$ cat config.mk
export PLATFORM = asap7
export DESIGN_NAME = fetch_seq
export DESIGN_NICKNAME = d
export VERILOG_FILES = /design/src/rtl/y86_pkg.sv /design/src/rtl/fetch_byte_if.sv /design/src/rtl/fetch_seq.sv
export SDC_FILE = /design/constraint.sdc
export NUM_CORES = 1
export LEC_CHECK = 0
export ABC_AREA = 0
export BUFFER_PORTS_ARGS = -buffer_cell BUFx2_ASAP7_75t_R
export CORE_ASPECT_RATIO = 0.5
export CORE_MARGIN = 1
export CORE_UTILIZATION = 55
export CORNER = TC
export DETAILED_ROUTE_END_ITERATION = 12
export PLACE_DENSITY = 0.88
export SETUP_SLACK_MARGIN = 20.0
export SLEW_MARGIN = 40
export SYNTH_ARGS = -nofsm -noshare
export SYNTH_HDL_FRONTEND = slang
export SYNTH_SLANG_ARGS = --single-unit
$ cat constraint.sdc
# times in ps, capacitances in fF
create_clock -name clk -period 670 [get_ports clk]
set_input_delay 67 -clock clk [delete_from_list [all_inputs] [get_ports clk]]
set_output_delay 67 -clock clk [all_outputs]
set_load 2 [all_outputs]
$ cat src/rtl/y86_pkg.sv
// Shared Y86-64 definitions: instruction codes, register sentinel, fetch FSM
// states and the per-icode length/field helpers used by the fetch unit.
package y86_pkg;

    localparam logic [3:0] IHALT   = 4'h0;
    localparam logic [3:0] INOP    = 4'h1;
    localparam logic [3:0] IRRMOVQ = 4'h2;
    localparam logic [3:0] IIRMOVQ = 4'h3;
    localparam logic [3:0] IRMMOVQ = 4'h4;
    localparam logic [3:0] IMRMOVQ = 4'h5;
    localparam logic [3:0] IOPQ    = 4'h6;
    localparam logic [3:0] IJXX    = 4'h7;
    localparam logic [3:0] ICALL   = 4'h8;
    localparam logic [3:0] IRET    = 4'h9;
    localparam logic [3:0] IPUSHQ  = 4'hA;
    localparam logic [3:0] IPOPQ   = 4'hB;

    localparam logic [3:0] RNONE   = 4'hF;

    typedef enum logic [1:0] {S_IDLE, S_CHECK, S_REQ, S_DONE} fetch_state_e;

    // Unknown icodes are treated as one-byte instructions.
    function automatic logic [3:0] instr_len(input logic [3:0] ic);
        case (ic)
            IRRMOVQ, IOPQ, IPUSHQ, IPOPQ: instr_len = 4'd2;
            IJXX, ICALL:                  instr_len = 4'd9;
            IIRMOVQ, IRMMOVQ, IMRMOVQ:    instr_len = 4'd10;
            default:                      instr_len = 4'd1;
        endcase
    endfunction

    function automatic logic has_regs(input logic [3:0] ic);
        has_regs = ic inside {IRRMOVQ, IIRMOVQ, IRMMOVQ, IMRMOVQ, IOPQ, IPUSHQ, IPOPQ};
    endfunction

    function automatic logic has_valC(input logic [3:0] ic);
        has_valC = ic inside {IIRMOVQ, IRMMOVQ, IMRMOVQ, IJXX, ICALL};
    endfunction

endpackage

$ cat src/rtl/fetch_byte_if.sv
// Single-byte read handshake: raises mem_req one cycle after go, holds the
// address until ack, and gives up after ACK_TIMEOUT unacknowledged cycles.
module fetch_byte_if #(
    parameter int ACK_TIMEOUT = 255
) (
    input  logic        clk,
    input  logic        reset,
    input  logic        go,
    input  logic [63:0] addr,
    input  logic        mem_ack,
    output logic        mem_req,
    output logic [63:0] mem_addr,
    output logic        hit,
    output logic        tmo
);

    localparam int CW = (ACK_TIMEOUT > 1) ? $clog2(ACK_TIMEOUT) : 1;

    logic [CW-1:0] wait_cnt;

    assign hit = mem_req & mem_ack;
    // wait_cnt counts completed wait cycles; the last allowed one is ACK_TIMEOUT-1.
    assign tmo = mem_req & ~mem_ack & (wait_cnt == CW'(ACK_TIMEOUT - 1));

    always_ff @(posedge clk) begin
        if (reset) begin
            mem_req  <= 1'b0;
            mem_addr <= 64'd0;
            wait_cnt <= '0;
        end else if (!mem_req) begin
            if (go) begin
                mem_req  <= 1'b1;
                mem_addr <= addr;
                wait_cnt <= '0;
            end
        end else if (hit || tmo) begin
            mem_req <= 1'b0;
        end else begin
            wait_cnt <= wait_cnt + CW'(1);
        end
    end

endmodule

$ cat src/rtl/fetch_seq.sv
// Multi-cycle Y86-64 instruction fetch: walks the instruction one byte at a
// time through fetch_byte_if and assembles icode/ifun/rA/rB/valC/valP.
module fetch_seq
    import y86_pkg::*;
#(
    parameter int MEM_BYTES   = 1024,
    parameter int ACK_TIMEOUT = 255
) (
    input  logic        clk,
    input  logic        reset,
    input  logic        start,
    input  logic [63:0] PC,
    output logic        mem_req,
    output logic [63:0] mem_addr,
    input  logic [7:0]  mem_rdata,
    input  logic        mem_ack,
    output logic [3:0]  icode,
    output logic [3:0]  ifun,
    output logic [3:0]  rA,
    output logic [3:0]  rB,
    output logic [63:0] valC,
    output logic [63:0] valP,
    output logic        instr_valid,
    output logic        imem_error,
    output logic        busy,
    output logic        done
);

    fetch_state_e state;
    logic [63:0]  pc;
    logic [3:0]   k;
    logic [3:0]   len;
    logic [63:0]  faddr;
    logic         go, hit, tmo;
    logic [3:0]   len_n, voff;
    logic [2:0]   vsel;

    assign faddr = pc + {60'd0, k};
    assign go    = (state == S_REQ) && !mem_req;
    // Byte 0 decides the length in the same cycle it arrives.
    assign len_n = (k == 4'd0) ? instr_len(mem_rdata[7:4]) : len;
    assign voff  = (icode == IJXX || icode == ICALL) ? 4'd1 : 4'd2;
    assign vsel  = 3'(k - voff);

    fetch_byte_if #(.ACK_TIMEOUT(ACK_TIMEOUT)) u_byte (
        .clk      (clk),
        .reset    (reset),
        .go       (go),
        .addr     (faddr),
        .mem_ack  (mem_ack),
        .mem_req  (mem_req),
        .mem_addr (mem_addr),
        .hit      (hit),
        .tmo      (tmo)
    );

    always_ff @(posedge clk) begin
        if (reset) begin
            state       <= S_IDLE;
            pc          <= 64'd0;
            k           <= 4'd0;
            len         <= 4'd1;
            icode       <= IHALT;
            ifun        <= 4'd0;
            rA          <= RNONE;
            rB          <= RNONE;
            valC        <= 64'd0;
            valP        <= 64'd0;
            instr_valid <= 1'b0;
            imem_error  <= 1'b0;
            busy        <= 1'b0;
            done        <= 1'b0;
        end else begin
            done <= 1'b0;
            case (state)
                S_IDLE: begin
                    if (start) begin
                        pc          <= PC;
                        k           <= 4'd0;
                        len         <= 4'd1;
                        icode       <= IHALT;
                        ifun        <= 4'd0;
                        rA          <= RNONE;
                        rB          <= RNONE;
                        valC        <= 64'd0;
                        valP        <= 64'd0;
                        instr_valid <= 1'b0;
                        imem_error  <= 1'b0;
                        busy        <= 1'b1;
                        state       <= S_CHECK;
                    end
                end
                S_CHECK: begin
                    if (faddr >= 64'(MEM_BYTES)) begin
                        imem_error <= 1'b1;
                        valP       <= pc + 64'(len);
                        done       <= 1'b1;
                        state      <= S_DONE;
                    end else begin
                        state <= S_REQ;
                    end
                end
                S_REQ: begin
                    if (hit) begin
                        k <= k + 4'd1;
                        if (k == 4'd0) begin
                            icode       <= mem_rdata[7:4];
                            ifun        <= mem_rdata[3:0];
                            instr_valid <= (mem_rdata[7:4] <= IPOPQ);
                            len         <= len_n;
                        end else if (k == 4'd1 && has_regs(icode)) begin
                            rA <= mem_rdata[7:4];
                            rB <= mem_rdata[3:0];
                        end
                        if (k != 4'd0 && has_valC(icode) && k >= voff)
                            valC[{vsel, 3'b000} +: 8] <= mem_rdata;
                        if (k + 4'd1 == len_n) begin
                            valP  <= pc + 64'(len_n);
                            done  <= 1'b1;
                            state <= S_DONE;
                        end else begin
                            state <= S_CHECK;
                        end
                    end else if (tmo) begin
                        imem_error <= 1'b1;
                        valP       <= pc + 64'(len);
                        done       <= 1'b1;
                        state      <= S_DONE;
                    end
                end
                S_DONE: begin
                    busy  <= 1'b0;
                    state <= S_IDLE;
                end
                default: state <= S_IDLE;
            endcase
        end
    end

endmodule

# Word level (Yosys, flattened, before mapping)
# Memory sizes are Yosys's and may differ from the RTL's.
# Cells that the tools add are included.
# totals
register_bits	295
rom_bits	48
output_inout_bits	213
word_cells	150
n_memories	1
inputBits	76
# op_classes
n_bitwise	5
reduce_logical	27
magnitude_cmp	3
mux	61
n_eq_ne	27
n_addsub	7
shifts	2
# memory_table
memory	words	word_bits	rd	rd_ports_with_merged_regs	write_ports	line_no	rtl
(name not given)	16	3	1	0	0	y86_pkg.sv:24	case (ic)
# ops
op	count
64-bit two-way mux	7
64-bit by 4-bit adder with 64-bit output	3
64-bit one-hot mux with 3 select lines	1
64-bit one-hot mux with 2 select lines	1
4-bit two-way mux	17
64-bit bitwise mux	1
64-bit by 11-bit >= comparator with 1-bit output, second input constant	1
8-bit by 8-bit variable shift with 64-bit output, first input constant	1
8-bit by 8-bit indexed part select with 64-bit output	1
4-bit one-hot mux with 2 select lines	6
8-bit two-way mux	3
4-bit by 3-bit equality test with 1-bit output, second input constant	4
1-bit two-way mux	15
5-bit AND reduction	3
4-bit equality test, second input constant	3
2-bit two-way mux	5
2-bit by 1-bit inequality test with 1-bit output, second input constant	5
2-bit inequality test, second input constant	5
2-bit AND reduction	5
8-bit by 1-bit adder with 8-bit output, second input constant	1
4-bit by 2-bit equality test with 1-bit output, second input constant	2
8-bit equality test, second input constant	1
6-bit negation with 8-bit output	1
2-bit one-hot mux with 4 select lines	1
26 further kinds	39

# Logic depth before layout (Yosys ltp)
# Gate-level depths: netlist of run 1.
# depth
ltp_word	10
depth_mapped	16
ltp_nobuf	14

# Cells and area by module
# Synthesis of run 1 repeated with hierarchy kept, for this count alone.
# unflattened
cells_unflattened	2207
area_unflattened_um2	263.315
# modules_own_cells
module	seq_area_each_um2	instances	area_per_inst_um2	cells_each
fetch_seq	64.735	1	220.012	1872
fetch_byte_if	21.287	1	43.303	335

# Worst setup path after synthesis of run 1
# OpenSTA, ideal clock, no wires.
# synth_path
kind	register to register
from	register k[0]
to	register valP[3]
synth_period_minus_slack_ps	579.8
setup_ps	20.1
arrival_ps	559.7
required_ps	649.9
stages_incl_launch_ff	16
path_slack_ps	90.2
path_buffers	3
path_cell_list	DFFHQNx1 -> BUFx2 -> NOR2x1 -> FAx1 -> OA22x2 -> AO211x2 -> BUFx2 -> OR4x1 -> OR3x1 -> AOI221x1 -> AND5x1 -> AND4x1 -> AO31x2 -> OR2x6 -> BUFx3 -> OA211x2
# synth_between
elab_chain_cells	6
elab_cells_between_ends	13
cone_classes	3 x add/sub; 1 x order compare; 3 x eq/ne; 4 x mux; 2 x reduce/logical
# synth_rtl
element	line_no	rtl
from (decl)	fetch_seq.sv:31	logic [3:0] k;
from (signal assigned)	fetch_seq.sv:105	k <= k + 4'd1;
parallel branches: the longest is 6 deep, another holds 64-bit by 4-bit adder with 64-bit output	--	
to (signal assigned)	fetch_seq.sv:96	valP <= pc + 64'(len);
to (signal assigned)	fetch_seq.sv:118	valP <= pc + 64'(len_n);
to (signal assigned)	fetch_seq.sv:126	valP <= pc + 64'(len);
to (decl)	fetch_seq.sv:22	output logic [63:0] valP,
# Several ways; the timed one is not identified. The select of a mux whose other input is x is not followed.
# A chain may end at the register's enable or synchronous reset.

# Worst setup path after layout of run 1
# layout_path
from	register pc[1]
to	register valP[13]
# layout_between
elab_chain_cells	4
elab_cells_between_ends	11
cone_classes	3 x add/sub; 1 x order compare; 1 x eq/ne; 5 x mux; 1 x reduce/logical
# layout_rtl
element	line_no	rtl
from (decl)	fetch_seq.sv:30	logic [63:0] pc;
from (signal assigned)	fetch_seq.sv:60	pc <= 64'd0;
from (signal assigned)	fetch_seq.sv:78	pc <= PC;
64-bit by 4-bit adder with 64-bit output (on tied branches)	--	
64-bit by 11-bit >= comparator with 1-bit output, or another cell as far along	fetch_seq.sv:94	if (faddr >= 64'(MEM_BYTES)) begin
2-bit inequality test (no source line) or 64-bit two-way mux (tied branches)	--	
5-bit AND reduction (no source line) or 64-bit one-hot mux with 3 select lines (tied branches)	--	
# Parallel ways exist; a longest one is shown, timed or not. The select of a mux whose other input is x is not followed.

==> qor.csv, run 1 <==
stage,metric,value,unit
timing,Worst Clk Skew,8.64,ps
layout,Post-Layout Inst Area,287,µm²
clock_tree,CTS Root Cell,BUFx8,
placement,DP HPWL,5.56,mm
worst_setup_path,crit path DAT,708,ps
worst_setup_path,kind of critical path,flip-flop to flip-flop,
worst_setup_path,"Slowest-stage cell, CP",DFFHQNx1,
layout,FILL cells,2353,
worst_setup_path,Setup crit start kind,flip-flop,
global_route,largest net degree at the start of global routing,132,
hold_path,hold depth,2,
detailed_routing,DRC viols,0,
die,Core Region,475,µm²
clock_tree,TritonCTS buffer count,16,
die,full die area,576,µm²
timing,worst hold margin,8.27,ps
global_route,vias in the first global route,19300,
hold_path,hold path start,PC[30],
worst_setup_path,worst path cell trace,INVx1 > FAx1 > MAJx2 > OA21x2 > OR3x1 > OR3x1 > XNOR2x2 > AND5x1 > AND4x1 > AO31x2 > OR2x6 > OA211x2,
clock_tree,CTS tree,built,
clock_tree,H-tree depth,1,
detailed_routing,vias,22100,
global_route,global-route wire length before repair,10.7,mm
layout,fraction of layout cells with a size suffix above 1,38.8,%
die,Starting Density,55.4,%
die,# IOs,289,
timing,Final min period,634,ps
layout,synth-to-layout area growth,9.00,%
worst_setup_path,critical path's largest stage delay,68,ps
hold_path,hold path endpoint,pc[30],
clock_tree,Clock transition at path regs,19,ps
timing,count of final setup violators,0,
yosys,complex-gate fraction of the synthesized area,27.4,%
timing,final hold vios,0,
layout,Final nets,2413,
timing,max-slew violations,0,
outcome,status,finished clean,
layout,most frequent cells in the layout,"295 x DFFHQNx1, 289 x BUFx2, 272 x INVx1, 169 x OA211x2, 155 x NAND2x1",
timing,final worst slack,35.7,ps
layout,"commonest non-fill, non-tap cell in the layout",DFFHQNx1,
clock_tree,Bufs on Longest Clock Path,3,
pwr,Power Density,5480,mW/mm²
clock_tree,hold_buf cts,0,
global_route,gr usage total,14.6,%
clock_tree,Post-CTS Setup Bufs,0,
worst_setup_path,critical path required time,744,ps
yosys,Synth Instances,2171,
placement,PortBufs,288,
worst_setup_path,crit-path max FO,42,
yosys,synthesis-stage register bit count,295,
global_route,total grt overflow,0,
detailed_routing,Avg WL per Cell,2.95,µm
hold_path,Hold Path Class,input pin to flip-flop,
worst_setup_path,reg2reg end,valP[13],
die,Cell Rows,57,
placement,Placer Congestion,0.737,
detailed_routing,post-DR vias/cell,8.90,
placement,Placement Cell Area,279,µm²
die,Die Width,33.0,µm
yosys,largest family of logic cells by synthesized area,compound AO/OA/AOI/OAI gates,
worst_setup_path,R2R Path Start,pc[1],
yosys,Mapped Area,263,µm²
yosys,Synth cell types,42,
placement,Place WS,41.0,ps
timing,fin crit share,94.7,%
yosys,Syn. warnings,1,
detailed_routing,initial DRC count,871,
detailed_routing,drt first pass iters,4,
timing,fmax,1580,MHz
die,Die Height,17.5,µm
timing,max_slew headroom,37.0,%
yosys,Syn Nets,2250,
yosys,simple-gate share of the synthesized area,25.0,%
yosys,syn_area_per_cell,0.121,µm²
worst_setup_path,crit-path most repeated cell,OR3x1,
yosys,post-synthesis xor/xnor area fraction,3.96,%
timing,worst slew pin tran,202,ps
detailed_routing,WL final,7.34,mm
yosys,Adder-Cell Fraction of Synth Area,0.681,%
job,# Max-Cap Violations,0,
timing,Post-Route Setup TNS,0,ps
pwr,peak supply drop,2.64,mV
pwr,leakage,0.272,µW
yosys,"Seq/Total Area, Yosys",32.6,%
clock_tree,clk sinks,295,
clock_tree,post_cts resized,0,
timing,RSZ-0062 raised after global routing,no,
worst_setup_path,crit end category,flip-flop,
clock_tree,"Clk Latency, worst-skew pair",90,ps
worst_setup_path,Reg2Reg Depth,12,
worst_setup_path,Reg2Reg Setup Slack,36,ps
detailed_routing,Antenna Violating Nets Remaining,0,
layout,ANT cells,0,
==> cell families (layout without fill, tap and decap cells) <==
logic type               Yosys count  in the layout
AO/OA/AOI/OAI                    607            607
flip-flops                       295            295
AND/OR/NAND/NOR                  714            714
buffers and inverters            478            650
adder cells (fa/ha/maj)           12             12
XOR/XNOR                          65             65
==> registers in the layout, indices dropped and copies added, names as in the netlist, 2 cells and up <==
register         count
rA                   4
icode                4
len                  4
state                2
ifun                 4
valP                64
u_byte.wait_cnt      8
u_byte.mem_addr     64
valC                64
pc                  64
k                    4
rB                   4
==> how the worst max path moves through the flow <==
stage | start | endpoint | slack, ps | cells past startpoint
final | pc[1] | valP[13] | 36 | 12
after global routing | k[0] | valP[32] | 31 | 13
after CTS | pc[1] | valP[54] | 39 | 13
after detailed placement | pc[1] | valP[54] | 41 | 13
after global placement | pc[1] | valP[55] | 49 | 13
after floorplan | k[0] | valP[3] | 90 | 15
==> critical path: cells and delay by family (launching register included) <==
kind,cells,cell delay (ps)
xor gates and xnor gates,1,35
and+or+nand+nor,5,236
buffers and inverters,1,28
DFF,1,68
adders and majority gates,2,82
AOI/OAI and AO/OA,3,135
==> cells in the mapped netlist <==
library cell / number / area share (%)
AOI211x1: 28 / 1.9
OA31x2: 4 / 0.33
DFFHQNx1: 295 / 33
OR5x1: 22 / 0.97
OA211x2: 169 / 7.5
XOR2x2: 16 / 0.97
AOI22x1: 7 / 0.39
OR3x1: 111 / 3.7
BUFx4f: 1 / 0.044
AND5x1: 6 / 0.27
NAND3x1: 2 / 0.12
AO32x1: 31 / 1.4
BUFx3: 7 / 0.23
AOI21x1: 16 / 0.71
MAJx2: 9 / 0.45
AO33x2: 6 / 0.33
NOR3x1: 13 / 0.79
OA33x2: 5 / 0.28
AND3x1: 49 / 1.6
OAI22x1: 59 / 3.3
XNOR2x2: 49 / 3.0
OR2x6: 1 / 0.066
AO21x1: 126 / 4.2
OA222x2: 1 / 0.066
AO221x1: 12 / 0.66
NAND2x1: 155 / 5.1
OR2x2: 77 / 2.6
BUFx6f: 2 / 0.11
AO22x1: 7 / 0.35
AO211x2: 1 / 0.089
OAI21x1: 53 / 2.3
AND4x1: 14 / 0.54
NOR2x1: 60 / 2.0
BUFx2: 195 / 5.4
OA22x2: 9 / 0.50
AND2x2: 113 / 3.8
AOI221x1: 3 / 0.23
OR4x1: 91 / 3.5
INVx1: 273 / 4.5
FAx1: 3 / 0.23
OA21x2: 66 / 2.6
AO31x2: 4 / 0.35
==> report_power, final <==
group          switching (µW)  total (µW)  internal (µW)
Clock                     189         405            216
Combinational             272         496            225
Sequential               54.1         671            617
==> layout make-up <==
cell class	count	area [µm²]	share of cell area, %
flip-flops and latches	295	86.0	30.0
well taps	143	4.17	1.45
inverters	273	12.0	4.17
repair buffers	350	27.6	9.60
clock inverters	5	0.510	0.178
clock buffers	22	6.60	2.30
multi-input cells	1398	150	52.3
==> metal layers <==
layer	wire (µm)	global-route usage, %	vias to the layer above
M2	2090	31.5	11200
M7	1	0	-
M5	422	3.81	51
M4	1350	6.36	560
M1	-	-	7863
M3	3420	29.7	2472
M6	50	0	2
==> stage by stage <==
stage          power, µW  util [%]  std cells
4_1_cts             1560      60.2       2483
2_1_floorplan       1080         -       2171
3_5_place_dp        1180      58.7       2456
6_report            1570      60.4       2486
3_3_place_gp        1170      58.6       2452
5_1_grt             1600      60.4       2486
Note: power is estimated with default switching activity, not from simulation.
==> run 2: changes to the inputs <==
--- a/config.mk
+++ b/config.mk
@@ -7,12 +7,14 @@
 export LEC_CHECK = 0
 export ABC_AREA = 0
 export BUFFER_PORTS_ARGS = -buffer_cell BUFx2_ASAP7_75t_R
+export CELL_PAD_IN_SITES_DETAIL_PLACEMENT = 2
+export CELL_PAD_IN_SITES_GLOBAL_PLACEMENT = 2
 export CORE_ASPECT_RATIO = 0.5
 export CORE_MARGIN = 1
-export CORE_UTILIZATION = 55
+export CORE_UTILIZATION = 38
 export CORNER = TC
 export DETAILED_ROUTE_END_ITERATION = 12
-export PLACE_DENSITY = 0.88
+export PLACE_DENSITY = 0.93
 export SETUP_SLACK_MARGIN = 20.0
 export SLEW_MARGIN = 40
 export SYNTH_ARGS = -nofsm -noshare
==> qor.csv, run 2 (synthesis results as in run 1) <==
stage,metric,value,unit
clock_tree,CTS tree,built,
layout,Post-Layout Inst Area,288,µm²
timing,Worst Clk Skew,8.57,ps
timing,RSZ-0062 raised after global routing,yes,
layout,fraction of layout cells with a size suffix above 1,39.2,%
outcome,status,finished clean,
global_route,vias in the first global route,20500,
timing,fin crit share,97.1,%
layout,Non-Filler Instances,2521,
timing,worst slew pin tran,173,ps
layout,"commonest non-fill, non-tap cell in the layout",DFFHQNx1,
timing,max-slew violations,0,
worst_setup_path,kind of critical path,flip-flop to flip-flop,
pwr,Power Density,5400,mW/mm²
worst_setup_path,Reg2Reg Depth,12,
pwr,peak supply drop,2.10,mV
clock_tree,clk sinks,295,
clock_tree,"Clk Latency, worst-skew pair",91,ps
layout,ANT cells,0,
worst_setup_path,Reg2Reg Setup Slack,20,ps
pwr,switching share of power,34.1,%
worst_setup_path,Setup crit start kind,flip-flop,
worst_setup_path,crit end category,flip-flop,
die,Die Width,39.2,µm
worst_setup_path,reg2reg end,valP[14],
timing,fmax,1540,MHz
die,full die area,809,µm²
pwr,Tot Pwr,1560,µW
layout,Seq. cell area,86.1,µm²
job,# Max-Cap Violations,0,
detailed_routing,post-DR vias/cell,8.84,
die,Die Height,20.6,µm
placement,Placement Cell Area,281,µm²
worst_setup_path,critical path required time,744,ps
pwr,logic gate share of total power,32.8,%
clock_tree,CTS Root Cell,BUFx8,
detailed_routing,DRC viols,0,
timing,final hold vios,0,
worst_setup_path,crit path DAT,724,ps
detailed_routing,Antenna Violating Nets Remaining,0,
global_route,gr usage total,12.6,%
layout,Final nets,2419,
detailed_routing,WL final,8.87,mm
hold_path,Hold Path Class,input pin to flip-flop,
placement,PortBufs,288,
die,Cell Rows,68,
layout,most frequent cells in the layout,"293 x DFFHQNx1, 289 x BUFx2, 271 x INVx1, 169 x OA211x2, 155 x NAND2x1",
die,Core Region,683,µm²
hold_path,hold path start,reset,
clock_tree,H-tree depth,1,
worst_setup_path,crit-path max FO,42,
die,Starting Density,38.6,%
global_route,total grt overflow,0,
timing,count of final setup violators,0,
clock_tree,Clock transition at path regs,21,ps
pwr,leakage,0.273,µW
detailed_routing,Avg WL per Cell,3.52,µm
hold_path,hold depth,3,
pwr,Clock Power Share,23.9,%
clock_tree,TritonCTS buffer count,16,
placement,DP HPWL,6.78,mm
detailed_routing,initial DRC count,618,
pwr,register share of total power,43.3,%
pwr,P_sw,530,µW
timing,max_slew headroom,46.0,%
worst_setup_path,R2R Path Start,k[1],
layout,synth-to-layout area growth,9.43,%
placement,Placer Congestion,0.669,
timing,Final min period,650,ps
hold_path,hold path endpoint,u_byte.mem_req,
global_route,global-route wire length before repair,12.7,mm
detailed_routing,drt first pass iters,4,
global_route,largest net degree at the start of global routing,108,
timing,Post-Route Setup TNS,0,ps
layout,Multi-input gate area,150,µm²
placement,placed insts,2488,
die,# IOs,289,
detailed_routing,vias,22300,
timing,final worst slack,19.7,ps
placement,Place WS,20.8,ps
pwr,Int Power,1030,µW
clock_tree,Bufs on Longest Clock Path,3,
layout,FILL cells,4263,
-- run 2: how the worst max path moves through the flow --
stage / startpoint / end / slack [ps] / cells after the start
3_5_place_dp: pc[1] / valP[14] / 21 / 12
5_1_grt: k[1] / valP[14] / 12 / 12
2_1_floorplan: k[0] / valP[3] / 90 / 15
4_1_cts: pc[1] / valP[49] / 22 / 13
3_3_place_gp: pc[1] / valP[24] / 28 / 12
6_report: k[1] / valP[14] / 20 / 12
-- run 2: worst max-delay path, cell delays in order (launching register included) --
cell	delay [ps]
DFFHQNx1	54
INVx1	31
FAx1	48
MAJx2	40
OA21x2	53
OR3x2	62
OR3x1	42
XNOR2x2	35
AND5x1	40
AND4x1	45
AO31x2	51
OR2x6	60
OA211x2	42
-- run 2: final cells by class --
class / instances / area share, %
tap: 171 / 1.73
sequential: 295 / 29.8
clock buffer: 22 / 1.96
inverter: 273 / 4.16
timing repair buffer: 356 / 9.97
multi-input combinational: 1398 / 52.1
clock inverter: 6 / 0.202
-- run 2: what timing repair did --
action	4_1_cts	5_1_grt
setup buffers	0	1
pin swaps	0	3
endpoints found under the setup margin	1	58
gates resized for setup	1	6
hold buffers	0	0
gates cloned	0	0
-- run 2: per-layer routing --
| layer | vias to the layer above | routed length [µm] | global-route usage, % |
|---|---|---|---|
| M6 | 2 | 5 | 0 |
| M2 | 12300 | 3070 | 27.5 |
| M5 | 14 | 311 | 2.54 |
| M1 | 7876 | - | - |
| M7 | - | 8 | 0.104 |
| M4 | 377 | 976 | 3.61 |
| M3 | 1685 | 4500 | 27.2 |
-- run 2: through the flow --
step                util, %  hold slack [ps]
finish                 42.2             6.31
global route           42.2            0.838
CTS                    42.0             3.40
detailed placement     41.1             58.6
global placement       40.9             58.4
floorplan                 -             56.3
-- run 2: power groups by stage --
| stage | sequential (µW) | clock (µW) | combinational, µW |
|---|---|---|---|
| 2_1_floorplan | 660 | 0 | 421 |
| 3_3_place_gp | 690 | 0 | 489 |
| 3_5_place_dp | 692 | 0 | 503 |
| 4_1_cts | 674 | 374 | 506 |
| 5_1_grt | 676 | 390 | 529 |
| 6_report | 674 | 372 | 510 |
==> run 3: changes to the inputs <==
--- a/config.mk
+++ b/config.mk
@@ -11,12 +11,14 @@
 export CELL_PAD_IN_SITES_GLOBAL_PLACEMENT = 2
 export CORE_ASPECT_RATIO = 0.5
 export CORE_MARGIN = 1
-export CORE_UTILIZATION = 38
+export CORE_UTILIZATION = 37
 export CORNER = TC
 export DETAILED_ROUTE_END_ITERATION = 12
-export PLACE_DENSITY = 0.93
+export PLACE_DENSITY = 0.92
 export SETUP_SLACK_MARGIN = 20.0
 export SLEW_MARGIN = 40
 export SYNTH_ARGS = -nofsm -noshare
 export SYNTH_HDL_FRONTEND = slang
+export SYNTH_HIERARCHICAL = 1
+export SYNTH_MINIMUM_KEEP_SIZE = 0
 export SYNTH_SLANG_ARGS = --single-unit
==> qor.csv, run 3 <==
stage,metric,value,unit
timing,Worst Clk Skew,9.88,ps
worst_setup_path,crit-path max FO,15,
timing,count of final setup violators,0,
placement,Placer Congestion,0.642,
outcome,status,finished clean,
timing,max_slew headroom,39.9,%
yosys,most common cell in the netlist,INVx1,
worst_setup_path,crit path DAT,715,ps
clock_tree,Bufs on Longest Clock Path,3,
detailed_routing,post-DR vias/cell,8.46,
worst_setup_path,worst path cell trace,BUFx3 > AND4x1 > OA211x2 > AO21x1 > OR2x2 > FAx1 > INVx1 > MAJx2 > OA31x2 > OR5x1 > OR5x1 > AO33x2 > OR3x1 > OA211x2,
layout,fraction of layout cells with a size suffix above 1,41.5,%
layout,Post-Layout Inst Area,289,µm²
yosys,"Seq/Total Area, Yosys",32.7,%
yosys,Synth cell types,46,
clock_tree,hold_buf cts,0,
detailed_routing,WL final,8.59,mm
clock_tree,Clock transition at path regs,21,ps
detailed_routing,vias,21700,
worst_setup_path,critical path required time,749,ps
placement,PortBufs,288,
global_route,largest net degree at the start of global routing,71,
pwr,peak supply drop,1.91,mV
clock_tree,CTS tree,built,
worst_setup_path,critical path's largest stage delay,74,ps
hold_path,Hold Path Class,input pin to flip-flop,
timing,final hold vios,0,
timing,fmax,1570,MHz
layout,"commonest non-fill, non-tap cell in the layout",INVx1,
global_route,grt M4 use,2.83,%
yosys,Synth Instances,2207,
detailed_routing,initial DRC count,617,
global_route,vias in the first global route,20700,
timing,final worst slack,34.6,ps
die,Starting Density,37.5,%
layout,synth-to-layout area growth,9.84,%
pwr,Power Density,5230,mW/mm²
yosys,Syn. warnings,33,
layout,most frequent cells in the layout,"301 x INVx1, 295 x DFFHQNx1, 290 x BUFx2, 183 x OA211x2, 175 x OR3x1",
worst_setup_path,kind of critical path,flip-flop to flip-flop,
detailed_routing,Avg WL per Cell,3.35,µm
die,Core Region,702,µm²
global_route,GRT Max-Usage Layer,M3,
timing,RSZ-0062 raised after global routing,no,
clock_tree,clk sinks,295,
worst_setup_path,Setup crit start kind,flip-flop,
detailed_routing,Antenna Violating Nets Remaining,0,
worst_setup_path,crit end category,flip-flop,
die,Die Height,20.9,µm
worst_setup_path,"Slowest-stage cell, CP",OR5x1,
clock_tree,"Clk Latency, worst-skew pair",91,ps
yosys,Post-synth ARST share,0,%
die,full die area,829,µm²
job,# Max-Cap Violations,0,
layout,"Core Util, Final",41.2,%
timing,worst hold margin,6.65,ps
yosys,syn_area_per_cell,0.119,µm²
yosys,Post-synth top cells,"304 x INVx1, 295 x DFFHQNx1, 183 x OA211x2, 175 x BUFx2, 175 x OR3x1",
global_route,total grt overflow,0,
global_route,M2 GRT Util,25.2,%
clock_tree,CTS Root Cell,BUFx8,
pwr,leakage,0.277,µW
yosys,predominant post-synthesis flop cell,DFFHQNx1,
layout,Final nets,2464,
yosys,synthesis-stage register bit count,295,
timing,Final min period,635,ps
die,Cell Rows,69,
placement,DP HPWL,6.52,mm
global_route,global-route wire length before repair,12.4,mm
yosys,"top cells by area, synth","DFFHQNx1 33%, OA211x2 8.1%, OR3x1 5.8%",
global_route,M3 Usage GRT,26.7,%
placement,Placement Cell Area,281,µm²
clock_tree,TritonCTS buffer count,17,
placement,Place WS,38.8,ps
detailed_routing,DRC viols,0,
clock_tree,H-tree depth,1,
yosys,Mapped Area,263,µm²
global_route,gr usage total,11.9,%
yosys,Synth top area share,32.7,%
die,# IOs,289,
timing,max-slew violations,0,
timing,Post-Route Setup TNS,0,ps
yosys,Syn Nets,2286,
yosys,Yosys top cell by area,DFFHQNx1,
layout,ANT cells,0,
timing,fin crit share,94.8,%
detailed_routing,drt first pass iters,4,
timing,worst slew pin tran,192,ps
die,Die Width,39.7,µm
==> run 3: cells by family after synthesis <==
kind of cell,Yosys count,synth area share [%]
buffers and inverters,498,10.8
and+or+nand+nor,767,26.8
adders and majority gates,12,0.681
DFF,295,32.7
xor gates and xnor gates,50,3.05
AOI/OAI and AO/OA,585,26.0
==> run 3: layout make-up <==
cell class / instances / area (µm²)
clock buffer: 25 / 6.72
sequential: 295 / 86.0
multi-input combinational: 1414 / 149
timing repair buffer: 353 / 28.5
fill: 4355 / 413
clock inverter: 4 / 0.685
tap: 173 / 5.04
inverter: 304 / 13.4
==> run 3: layer usage <==
metal	part of all wire, %	wire (µm)	vias to the layer above
M7	0.058	5	-
M6	0.023	2	2
M5	3.8	323	4
M4	9.1	784	328
M3	52	4470	1401
M2	35	3000	12000
M1	-	-	7946
==> run 3: per-stage QoR <==
step                      instances  total power (µW)
after floorplan                2207              1020
after global placement         2528              1100
after detailed placement       2536              1110
after CTS                      2565              1510
after global routing           2568              1550
final                          2568              1510
==> run 3: power breakdown <==
| part | switching [µW] | leakage [µW] | internal, µW |
|---|---|---|---|
| registers | 52.9 | 0.0656 | 604 |
| logic | 237 | 0.200 | 205 |
| clock network | 196 | 0.0111 | 217 |
==> run 3: final timing paths <==
check / startpoint / to / slack (ps) / cells after the start
min reg2reg: valC[59] / valC[59] / 66 / 2
max reg2reg: k[1] / valP[45] / 35 / 14
max: k[1] / valP[45] / 35 / 14
min: PC[39] / pc[39] / 7 / 2
==> run 3: worst max-delay path, delay by kind of cell, from the launching register on <==
kind / cells / cell delay (ps)
AO/OA/AOI/OAI: 5 / 205
adder cells (fa/ha/maj): 2 / 66
buffers and inverters: 2 / 56
flip-flops: 1 / 59
AND/OR/NAND/NOR: 5 / 234
==> run 3: repair_timing <==
| action | CTS | global route |
|---|---|---|
| setup buffers | 0 | 0 |
| resized for setup | 0 | 2 |
| endpoints found under the setup margin | 0 | 17 |
